## src/rtl/counter_ctrl_pkg.sv

```systemverilog
// -----------------------------------------------------------------------------
// counter_ctrl_pkg
// Shared definitions for the counter_ctrl command sequencer:
//   - command opcodes carried on cmd_op
//   - controller state encoding
//   - legal PRESCALE range
//   - burst_remaining(): converts a RUN operand into the number of pulses still
//     owed after the first one (operand 0 encodes a 16-pulse burst)
// -----------------------------------------------------------------------------
package counter_ctrl_pkg;

    localparam logic [1:0] OP_SET_MAX   = 2'b00;
    localparam logic [1:0] OP_SET_CARRY = 2'b01;
    localparam logic [1:0] OP_SET_DIR   = 2'b10;
    localparam logic [1:0] OP_RUN       = 2'b11;

    typedef enum logic [1:0] {
        ST_IDLE      = 2'd0,
        ST_CFG_MAX   = 2'd1,
        ST_CFG_CARRY = 2'd2,
        ST_RUN       = 2'd3
    } state_e;

    localparam int PRESCALE_MIN = 2;
    localparam int PRESCALE_MAX = 255;

    // The first pulse fires on the accept edge, so the burst still owes N-1.
    // Operand 0 means N = 16; 4'd0 - 1 wraps to 15, which is exactly that.
    function automatic logic [3:0] burst_remaining(input logic [3:0] n);
        return n - 4'd1;
    endfunction

endpackage

```

## src/rtl/inc_pulse_gen.sv

```systemverilog
// -----------------------------------------------------------------------------
// inc_pulse_gen
// Produces a burst of single-cycle inc pulses, one every PRESCALE cycles.
// Ports:
//   clk, reset : clock and synchronous active-high reset
//   start      : load a new burst; the first pulse is driven from this edge
//   n          : burst length operand (0 means 16)
//   abort      : stop the running burst; no further pulses are issued
//   inc        : registered pulse output
//   last       : high while the final pulse of the burst is being driven
// -----------------------------------------------------------------------------
module inc_pulse_gen
    import counter_ctrl_pkg::*;
#(
    parameter int PRESCALE = 4
) (
    input  logic       clk,
    input  logic       reset,
    input  logic       start,
    input  logic [3:0] n,
    input  logic       abort,
    output logic       inc,
    output logic       last
);

    // Out-of-range values are clamped so the counter width stays valid.
    localparam int PRESCALE_EFF = (PRESCALE < PRESCALE_MIN) ? PRESCALE_MIN :
                                  (PRESCALE > PRESCALE_MAX) ? PRESCALE_MAX : PRESCALE;
    localparam logic [7:0] PRE_RELOAD = 8'(PRESCALE_EFF - 1);

    logic       active_q, active_d;
    logic       inc_q, inc_d;
    logic [3:0] rem_q, rem_d;   // pulses still owed after the current one
    logic [7:0] pre_q, pre_d;   // cycles until the next pulse slot

    assign last = active_q && inc_q && (rem_q == 4'd0);
    assign inc  = inc_q;

    always_comb begin
        // NOTE: every variable gets a default first so no path leaves it unassigned (no latch).
        active_d = active_q;
        inc_d    = 1'b0;
        rem_d    = rem_q;
        pre_d    = pre_q;

        if (start) begin
            active_d = 1'b1;
            inc_d    = 1'b1;
            rem_d    = burst_remaining(n);
            pre_d    = PRE_RELOAD;
        end else if (active_q) begin
            if (abort || last) begin
                active_d = 1'b0;
            end else if (pre_q == 8'd0) begin
                inc_d = 1'b1;
                rem_d = rem_q - 4'd1;
                pre_d = PRE_RELOAD;
            end else begin
                pre_d = pre_q - 8'd1;
            end
        end
    end

    always_ff @(posedge clk) begin
        // NOTE: non-blocking assignments keep every flop sampling pre-edge values.
        if (reset) begin
            active_q <= 1'b0;
            inc_q    <= 1'b0;
            rem_q    <= 4'd0;
            pre_q    <= 8'd0;
        end else begin
            active_q <= active_d;
            inc_q    <= inc_d;
            rem_q    <= rem_d;
            pre_q    <= pre_d;
        end
    end

endmodule

```

## src/rtl/counter_ctrl.sv

```systemverilog
// -----------------------------------------------------------------------------
// counter_ctrl
// Command-driven sequencer for the 4-bit up/down counter. Decodes commands
// arriving over valid/ready into config pulses and timed inc bursts, and
// counts carry_out rising edges seen during a burst.
// Ports:
//   clk, reset                   : clock, synchronous active-high reset
//   cmd_valid/cmd_ready          : command handshake (ready only in IDLE)
//   cmd_op[1:0], cmd_data[3:0]   : opcode and operand
//   abort                        : stop a running burst (honoured in RUN only)
//   done                         : one-cycle pulse when a burst ends
//   carry_cnt[3:0]               : saturating carry edge count of last burst
//   inc, up_down_sel, max_en,
//   carry_en, max_val[3:0]       : registered controls to the counter
//   carry_out                    : carry indication from the counter
// -----------------------------------------------------------------------------
module counter_ctrl
    import counter_ctrl_pkg::*;
#(
    parameter int PRESCALE = 4
) (
    input  logic       clk,
    input  logic       reset,
    input  logic       cmd_valid,
    output logic       cmd_ready,
    input  logic [1:0] cmd_op,
    input  logic [3:0] cmd_data,
    input  logic       abort,
    output logic       done,
    output logic [3:0] carry_cnt,
    output logic       inc,
    output logic       up_down_sel,
    output logic       max_en,
    output logic       carry_en,
    output logic [3:0] max_val,
    input  logic       carry_out
);

    state_e     state_q, state_d;
    logic [3:0] max_val_q, max_val_d;
    logic       up_down_sel_q, up_down_sel_d;
    logic       max_en_q, max_en_d;
    logic       carry_en_q, carry_en_d;
    logic       done_q, done_d;
    logic [3:0] carry_cnt_q, carry_cnt_d;
    logic       carry_prev_q, carry_prev_d;

    logic cmd_accept;
    logic run_start;
    logic run_abort;
    logic pulse_last;

    assign cmd_ready  = (state_q == ST_IDLE);
    assign cmd_accept = cmd_valid && cmd_ready;
    assign run_start  = cmd_accept && (cmd_op == OP_RUN);
    assign run_abort  = abort && (state_q == ST_RUN);

    inc_pulse_gen #(
        .PRESCALE (PRESCALE)
    ) u_inc_pulse_gen (
        .clk   (clk),
        .reset (reset),
        .start (run_start),
        .n     (cmd_data),
        .abort (run_abort),
        .inc   (inc),
        .last  (pulse_last)
    );

    always_comb begin
        state_d       = state_q;
        max_val_d     = max_val_q;
        up_down_sel_d = up_down_sel_q;
        max_en_d      = 1'b0;
        carry_en_d    = 1'b0;
        done_d        = 1'b0;
        carry_cnt_d   = carry_cnt_q;
        carry_prev_d  = carry_out;

        case (state_q)
            ST_IDLE: begin
                if (cmd_accept) begin
                    case (cmd_op)
                        OP_SET_MAX: begin
                            max_val_d = cmd_data;
                            max_en_d  = 1'b1;
                            state_d   = ST_CFG_MAX;
                        end
                        OP_SET_CARRY: begin
                            max_val_d  = cmd_data;
                            carry_en_d = 1'b1;
                            state_d    = ST_CFG_CARRY;
                        end
                        OP_SET_DIR: begin
                            up_down_sel_d = cmd_data[0];
                        end
                        default: begin // OP_RUN
                            carry_cnt_d = 4'd0;
                            state_d     = ST_RUN;
                        end
                    endcase
                end
            end
            ST_CFG_MAX, ST_CFG_CARRY: begin
                state_d = ST_IDLE;
            end
            ST_RUN: begin
                // Rising edge of carry_out against its registered copy; the
                // final RUN cycle still counts because state_q is RUN there.
                if (carry_out && !carry_prev_q && (carry_cnt_q != 4'd15)) begin
                    carry_cnt_d = carry_cnt_q + 4'd1;
                end
                if (run_abort || pulse_last) begin
                    done_d  = 1'b1;
                    state_d = ST_IDLE;
                end
            end
            default: begin
                state_d = ST_IDLE;
            end
        endcase
    end

    always_ff @(posedge clk) begin
        if (reset) begin
            state_q       <= ST_IDLE;
            max_val_q     <= 4'd0;
            up_down_sel_q <= 1'b0;
            max_en_q      <= 1'b0;
            carry_en_q    <= 1'b0;
            done_q        <= 1'b0;
            carry_cnt_q   <= 4'd0;
            carry_prev_q  <= 1'b0;
        end else begin
            state_q       <= state_d;
            max_val_q     <= max_val_d;
            up_down_sel_q <= up_down_sel_d;
            max_en_q      <= max_en_d;
            carry_en_q    <= carry_en_d;
            done_q        <= done_d;
            carry_cnt_q   <= carry_cnt_d;
            carry_prev_q  <= carry_prev_d;
        end
    end

    assign max_val     = max_val_q;
    assign up_down_sel = up_down_sel_q;
    assign max_en      = max_en_q;
    assign carry_en    = carry_en_q;
    assign done        = done_q;
    assign carry_cnt   = carry_cnt_q;

endmodule
```

## config.mk

```make
export PLATFORM = asap7
export DESIGN_NAME = counter_ctrl
export DESIGN_NICKNAME = d
export VERILOG_FILES = /design/src/rtl/counter_ctrl_pkg.sv /design/src/rtl/inc_pulse_gen.sv /design/src/rtl/counter_ctrl.sv
export SDC_FILE = /design/constraint.sdc
export NUM_CORES = 1
export LEC_CHECK = 0
export ABC_AREA = 1
export BUFFER_PORTS_ARGS = -buffer_cell BUFx2_ASAP7_75t_R
export CORE_ASPECT_RATIO = 0.7
export CORE_MARGIN = 1.2
export CORE_UTILIZATION = 60
export CORNER = BC
export CTS_BUF_LIST = BUFx4_ASAP7_75t_R BUFx8_ASAP7_75t_R BUFx16f_ASAP7_75t_R
export DETAILED_ROUTE_END_ITERATION = 8
export GPL_TIMING_DRIVEN = 0
export PLACE_DENSITY = 0.94
export RECOVER_POWER = 50
export SLEW_MARGIN = 20
export SYNTH_ARGS = -nofsm -noshare
export SYNTH_HDL_FRONTEND = slang
export SYNTH_SLANG_ARGS = --single-unit
export TNS_END_PERCENT = 1
```

## constraint.sdc

```tcl
# times in ps, capacitances in fF
create_clock -name clk -period 280 [get_ports clk]
set_input_delay 14 -clock clk [delete_from_list [all_inputs] [get_ports clk]]
set_output_delay 14 -clock clk [all_outputs]
set_load 5 [all_outputs]
```

==> results.md, run 1 <==
- Max-Cap Viols: 0
- Vias post-DR: ~1600
- GRT Total Usage: 0.0708
- Ranking of synthesized cells by area: DFFHQNx1, NAND2x1, OAI21x1, INVx1, OA21x2
- Measured slew at the worst slew-check pin: between 50 and 60 ps
- Minimum hold slack: between 1 and 1.5 ps
- Core Rows: 18
- WP data arrival: approximately 240 ps
- Netlist Area Pre-Place: approximately 24 um^2
- TNS Setup: 0 ps
- Top Ports: 25
- Post-route setup slack: roughly 70 ps
- Post-place setup slack: between 70 and 80 ps
- Crit Path Max Fanout: 7
- Overflow after GRT: 0
- Netlist cell types: 26
- Worst Skew: 1.99 ps
- Synth top area share: 0.359
- Static leakage: 17.5 nW
- Wl on M2: 178 um
- PwrDens: 14400 nW/um^2
- Ys flop type: DFFHQNx1
- Sequential Area: around 8.5 um^2
- Root Driver: BUFx4
- Period minus WS final: 210 ps
- CP max stage cell: DFFHQNx1
- Clock Tree Buf Depth: 2
- Fmax achieved: approximately 4800 MHz
- Die Ht: 7.64 um
- Largest net degree at the start of global routing: 11
- Core Area: roughly 36 um^2
- Placed cells: around 250
- Final Util: 0.768
- Number of vias per cell: around 6.0
- DP HPWL: roughly 320 um
- Initial DRC count: 25
- Clock Pin Slew Worst Setup and Hold Paths: between 10 and 15 ps
- Post-Syn Instances: 188
- M3 WL: 183 um
- Clock buffer count from CTS: 5
- DRT Wirelength: slightly above 400 um
- FILL cells: around 180
- Multi-input gate area: about 13 um^2
- Layout area overhead: 17.3%
- Syn Nets: between 150 and 200
- Critical-path cell list: NAND3x1, NOR2x1, NAND2x1, OAI21x1, XOR2x2, OAI21x1
- Routed WL per cell: approximately 1.5 um
- CTS H-tree lvls: 2
- Syn_area_per_cell: approximately 0.13 um^2
- Crit. End Element: flip-flop
- Vias in the first global route: 1515
- FFs w/ async S/R, synth: 0
- Max Slew Vio Count: 0
- Seq/Total Area, Yosys: 0.359
- Tightest Hold Check Type: input port to flip-flop
- Routed Antenna Nets: 0
- Ratio of cells with drive above 1 in the final layout: 0.357
- Hold Vio Cnt, Final: 0
- # port buffers: 24
- Commonest cells post-synth: INVx1, DFFHQNx1, NAND2x1
- Maximum vdd ir drop: 3.52 mV
- Slowest stage delay, CP: approximately 54 ps
- DR WL M4: ~32 um
- Status: finished, final reports clean
- Sink Count: 29
- Crit-path most repeated cell: OAI21x1
- N_diodes: 0
- First-pass GRT wire length: 668 um
- Final Wtd Congestion: between 0.5 and 0.6
- Seq cells post-synth: 29
- Most common cell in the netlist: INVx1
- RSZ-0062 raised after global routing: false
- Final nets: 240
- Post-route insts no fill: around 270
- Max_slew headroom: 0.815
- Synth area leader: DFFHQNx1
- CTS tree: done
- Fin crit share: 0.748
- CP Class: flip-flop to flip-flop
- Final setup viols: 0
- DR DRC count: 0
- Worst setup SP type: flip-flop
- Initial Util: 0.655
- CP Data Required Time: approximately 310 ps
- Die Span X: ~10 um
- Die area: roughly 76 um^2
- Worst skew pair latency: a little under 40 ps
- Synthesis Warnings: 1
- TritonRoute pass-1 iters: 3
## cell families after synthesis
group,after synthesis,share of synthesized area
compound gates,48,0.220
xor+xnor,5,0.0341
buf+inv,35,0.0731
flops,29,0.359
simple gates,71,0.313
## cells in the final DEF, fill, tap and decap left out, types with 8 or more instances in the layout
cell type  Yosys  final
BUFx2          1     35
INVx1         30     31
DFFHQNx1      29     29
NAND2x1       24     24
OAI21x1       17     17
NOR2x1        12     14
OA21x2        12     12
AND3x1        11     11
AOI21x1        9      9
AO21x1         8      8
BUFx4          0      8
## registers in the layout, indices dropped and copies added (netlist names)
name                      cells
done                          1
u_inc_pulse_gen.pre_q         8
u_inc_pulse_gen.rem_q         4
carry_cnt                     4
state_q                       2
max_val                       4
carry_en                      1
carry_prev_q                  1
max_en                        1
u_inc_pulse_gen.inc           1
up_down_sel                   1
u_inc_pulse_gen.active_q      1
## report_power, final
group | internal (W) | switching (W)
logic | 0.0000424 | 0.0000586
clock network | 0.0000677 | 0.0000525
registers | 0.000168 | 0.00000794
total | 0.000278 | 0.000119
## critical path, delay by kind of cell, from the launching register on
family	cells	cell delay (ps)
AOI/OAI and AO/OA	2	25
DFF	1	54
and+or+nand+nor	3	96
xor gates and xnor gates	1	23
## metal layers
layer | part of all wire | track usage
M6 | 0 | 0
M5 | 0.039 | 0.0289
M2 | 0.43 | 0.164
M7 | 0 | 0
M4 | 0.078 | 0.0298
M3 | 0.44 | 0.125
## repair_timing
action,CTS,global route
hold buffers,10,0
gates resized for setup,0,0
setup buffers,0,0
setup endpoints to repair,0,0
hold endpoints to repair,9,0
## layout make-up
cell class	count	share of cell area
Sequential cell	29	0.306
Inverter	33	0.0538
Clock buffer	8	0.0296
Tap cell	36	0.0380
Timing Repair Buffer	34	0.0897
Multi-Input combinational cell	124	0.475
Buffer	2	0.00792
## path summary, 6_finish.rpt
check / startpoint / endpoint / slack (ps) / cells after the start
max: state_q[1] / u_inc_pulse_gen.rem_q[2] / 70 / 6
min: cmd_data[3] / max_val[3] / 1 / 3
max reg2reg: state_q[1] / u_inc_pulse_gen.rem_q[2] / 70 / 6
min reg2reg: carry_cnt[3] / carry_cnt[3] / 42 / 1
## per-stage QoR
stage          total power, W  cell area, um^2
2_1_floorplan        0.000265             23.5
3_3_place_gp         0.000279             26.3
3_5_place_dp         0.000280             26.3
4_1_cts              0.000399             27.9
5_1_grt              0.000408             27.6
6_report             0.000397             27.6
Power figures use the tool's default switching activity.
==> inputs of run 2 (changes only) <==
- CORE_UTILIZATION: 60 -> 57
- PLACE_DENSITY: 0.94 -> 0.9
- clock period: 280 -> 210 ps (I/O delays scaled with it)
==> run 2 against run 1 <==
  * Hold slack better by 1.5 ps
  * Critical path depth stayed put
  * Combinational power is 36% higher
  * Cell count is 1.9% higher
  * Cell area is 2.4% higher
  * Global-route usage is 0.063 points higher
  * Sequential power is 34% higher
  * Die area is 3.8% higher
  * Critical path type unchanged
  * Largest cell class unchanged
  * Highest routed layer unchanged
==> results.md, run 2 (synthesized netlist as in run 1, its figures left out) <==
- PwrDens: ~20000 nW/um^2
- Max-Cap Viols: 0
- DR DRC count: 0
- Most frequent cells in the layout: BUFx2, INVx1, DFFHQNx1, NAND2x1, OAI21x1
- FILL cells: ~200
- Static leakage: between 15 and 20 nW
- TNS Setup: 0 ps
- Crit Path Max Fanout: 7
- Vias in the first global route: between 1500 and 2000
- Number of vias per cell: about 6
- CP Class: flip-flop to flip-flop
- Measured slew at the worst slew-check pin: between 60 and 70 ps
- Worst Skew: ~2.5 ps
- Top Ports: 25
- TritonRoute pass-1 iters: 2
- CTS H-tree lvls: 2
- Biggest register: u_inc_pulse_gen.pre_q
- Clock Tree Buf Depth: 2
- Hold Vio Cnt, Final: 0
- Crit. End Element: flip-flop
- Core Rows: 19
- Vias post-DR: approximately 1600
- Routed WL per cell: between 1.5 and 2 um
- Overflow after GRT: 0
- Maximum vdd ir drop: about 6.1 mV
- Largest net degree at the start of global routing: 11
- Sequential Area: between 8 and 9 um^2
- Die Ht: roughly 7.8 um
- Reg power frac: 0.415
- Cts-stage hold buffer count: 14
- DRT Wirelength: approximately 410 um
- Initial Util: 0.603
- Worst setup SP type: flip-flop
- Ratio of cells with drive above 1 in the final layout: 0.373
- Psw: between 0.00015 and 0.0002 W
- Routed Antenna Nets: 0
- WP data arrival: 228 ps
- Status: finished, final reports clean
- Max FFs per register: 8
- Final Wtd Congestion: between 0.5 and 0.6
- RSZ-0062 raised after global routing: false
- CTS tree: done
- Clock Pin Slew Worst Setup and Hold Paths: 14 ps
- Final setup viols: 0
- CP Data Required Time: about 240 ps
- Clock power share: 0.342
- Core Area: approximately 39 um^2
- Post-route insts no fill: approximately 270
- Final nets: ~240
- Fmax achieved: a little over 5000 MHz
- Worst skew pair latency: 40 ps
- Period minus WS final: about 200 ps
- N_diodes: 0
- GRT Total Usage: 0.0714
- # port buffers: 24
- Sink Count: 29
- Fin crit share: 0.945
- Placed cells: 250
- DP HPWL: 312 um
- Clock buffer count from CTS: 5
- Max Slew Vio Count: 0
- Root Driver: BUFx4
- Sw frac: 0.287
- Die Span X: 10.1 um
- CTS-repair resized insts: 0
- Commonest non-fill, non-tap cell in the layout: BUFx2
- Setup Fix Bufs, Post-CTS: 0
- Multi-input gate area: 13.2 um^2
- Tightest Hold Check Type: input port to flip-flop
- Initial DRC count: 15
- First-pass GRT wire length: roughly 700 um
- Max_slew headroom: 0.800
- Logic pwr share: 0.242
- Die area: between 70 and 80 um^2
- Internal Power: slightly above 0.0004 W
- Layout area overhead: 20.1%
[run 2: cell types whose count changed in the layout (fill, tap and decap cells not counted)]
| cell | previous run | this run |
|---|---|---|
| BUFx2 | 35 | 39 |
| BUFx4 | 8 | 5 |
| NOR2x1 | 14 | 12 |
| NOR2x2 | 3 | 5 |
| BUFx16f | 0 | 1 |
| BUFx8 | 0 | 1 |
[run 2: cell type report]
| class | count | share of cell area |
|---|---|---|
| multi-input cells | 124 | 0.468 |
| flip-flops and latches | 29 | 0.299 |
| repair buffers | 38 | 0.0979 |
| inverters | 33 | 0.0526 |
| well taps | 38 | 0.0392 |
| clock buffers | 7 | 0.0356 |
| plain buffers | 2 | 0.00773 |
[run 2: per-stage QoR]
stage | total power [W] | utilization | hold WS [ps] | worst slack (ps) | instance area (um^2)
6_report | 0.000565 | 0.724 | 3.00 | 11.5 | 28.3
5_1_grt | 0.000581 | 0.724 | 2.90 | 4.06 | 28.3
4_1_cts | 0.000567 | 0.728 | 1.73 | 12.7 | 28.4
3_5_place_dp | 0.000374 | 0.676 | 24.1 | 10.1 | 26.4
3_3_place_gp | 0.000372 | 0.676 | 24.2 | 10.3 | 26.4
2_1_floorplan | 0.000353 | - | 5.23 | 23.8 | 23.5
[run 2: final timing paths]
check               startpoint                        to  slack [ps]  cells past startpoint
hold / removal       cmd_op[1]                  carry_en           3                      3
setup / recovery    state_q[1]  u_inc_pulse_gen.rem_q[2]          11                      6
hold reg to reg   carry_cnt[3]              carry_cnt[3]          43                      1
setup reg to reg    state_q[1]  u_inc_pulse_gen.rem_q[2]          11                      6
[run 2: worst max-delay path, stage by stage (launching register included)]
cell      delay [ps]
DFFHQNx1          54
NAND3x1           43
NOR2x2            27
NAND2x1           16
OAI21x1           16
XOR2x2            23
OAI21x1            8
[run 2: power by group through the flow]
stage | Combinational [W] | Sequential, W | Clock (W)
2_1_floorplan | 0.000112 | 0.000241 | 0
3_3_place_gp | 0.000131 | 0.000242 | 0
3_5_place_dp | 0.000132 | 0.000242 | 0
4_1_cts | 0.000138 | 0.000235 | 0.000195
5_1_grt | 0.000144 | 0.000235 | 0.000202
6_report | 0.000137 | 0.000235 | 0.000193
[run 2: metal layers]
layer  track usage  routed length, um  vias up  part of all wire
M1               -                  -      691                 -
M2           0.163                177      849              0.43
M3           0.129                183       75              0.45
M4          0.0293                 29       25             0.071
M5          0.0301                 18        0             0.044
M6               0                  0        0                 0
M7               0                  0        -                 0
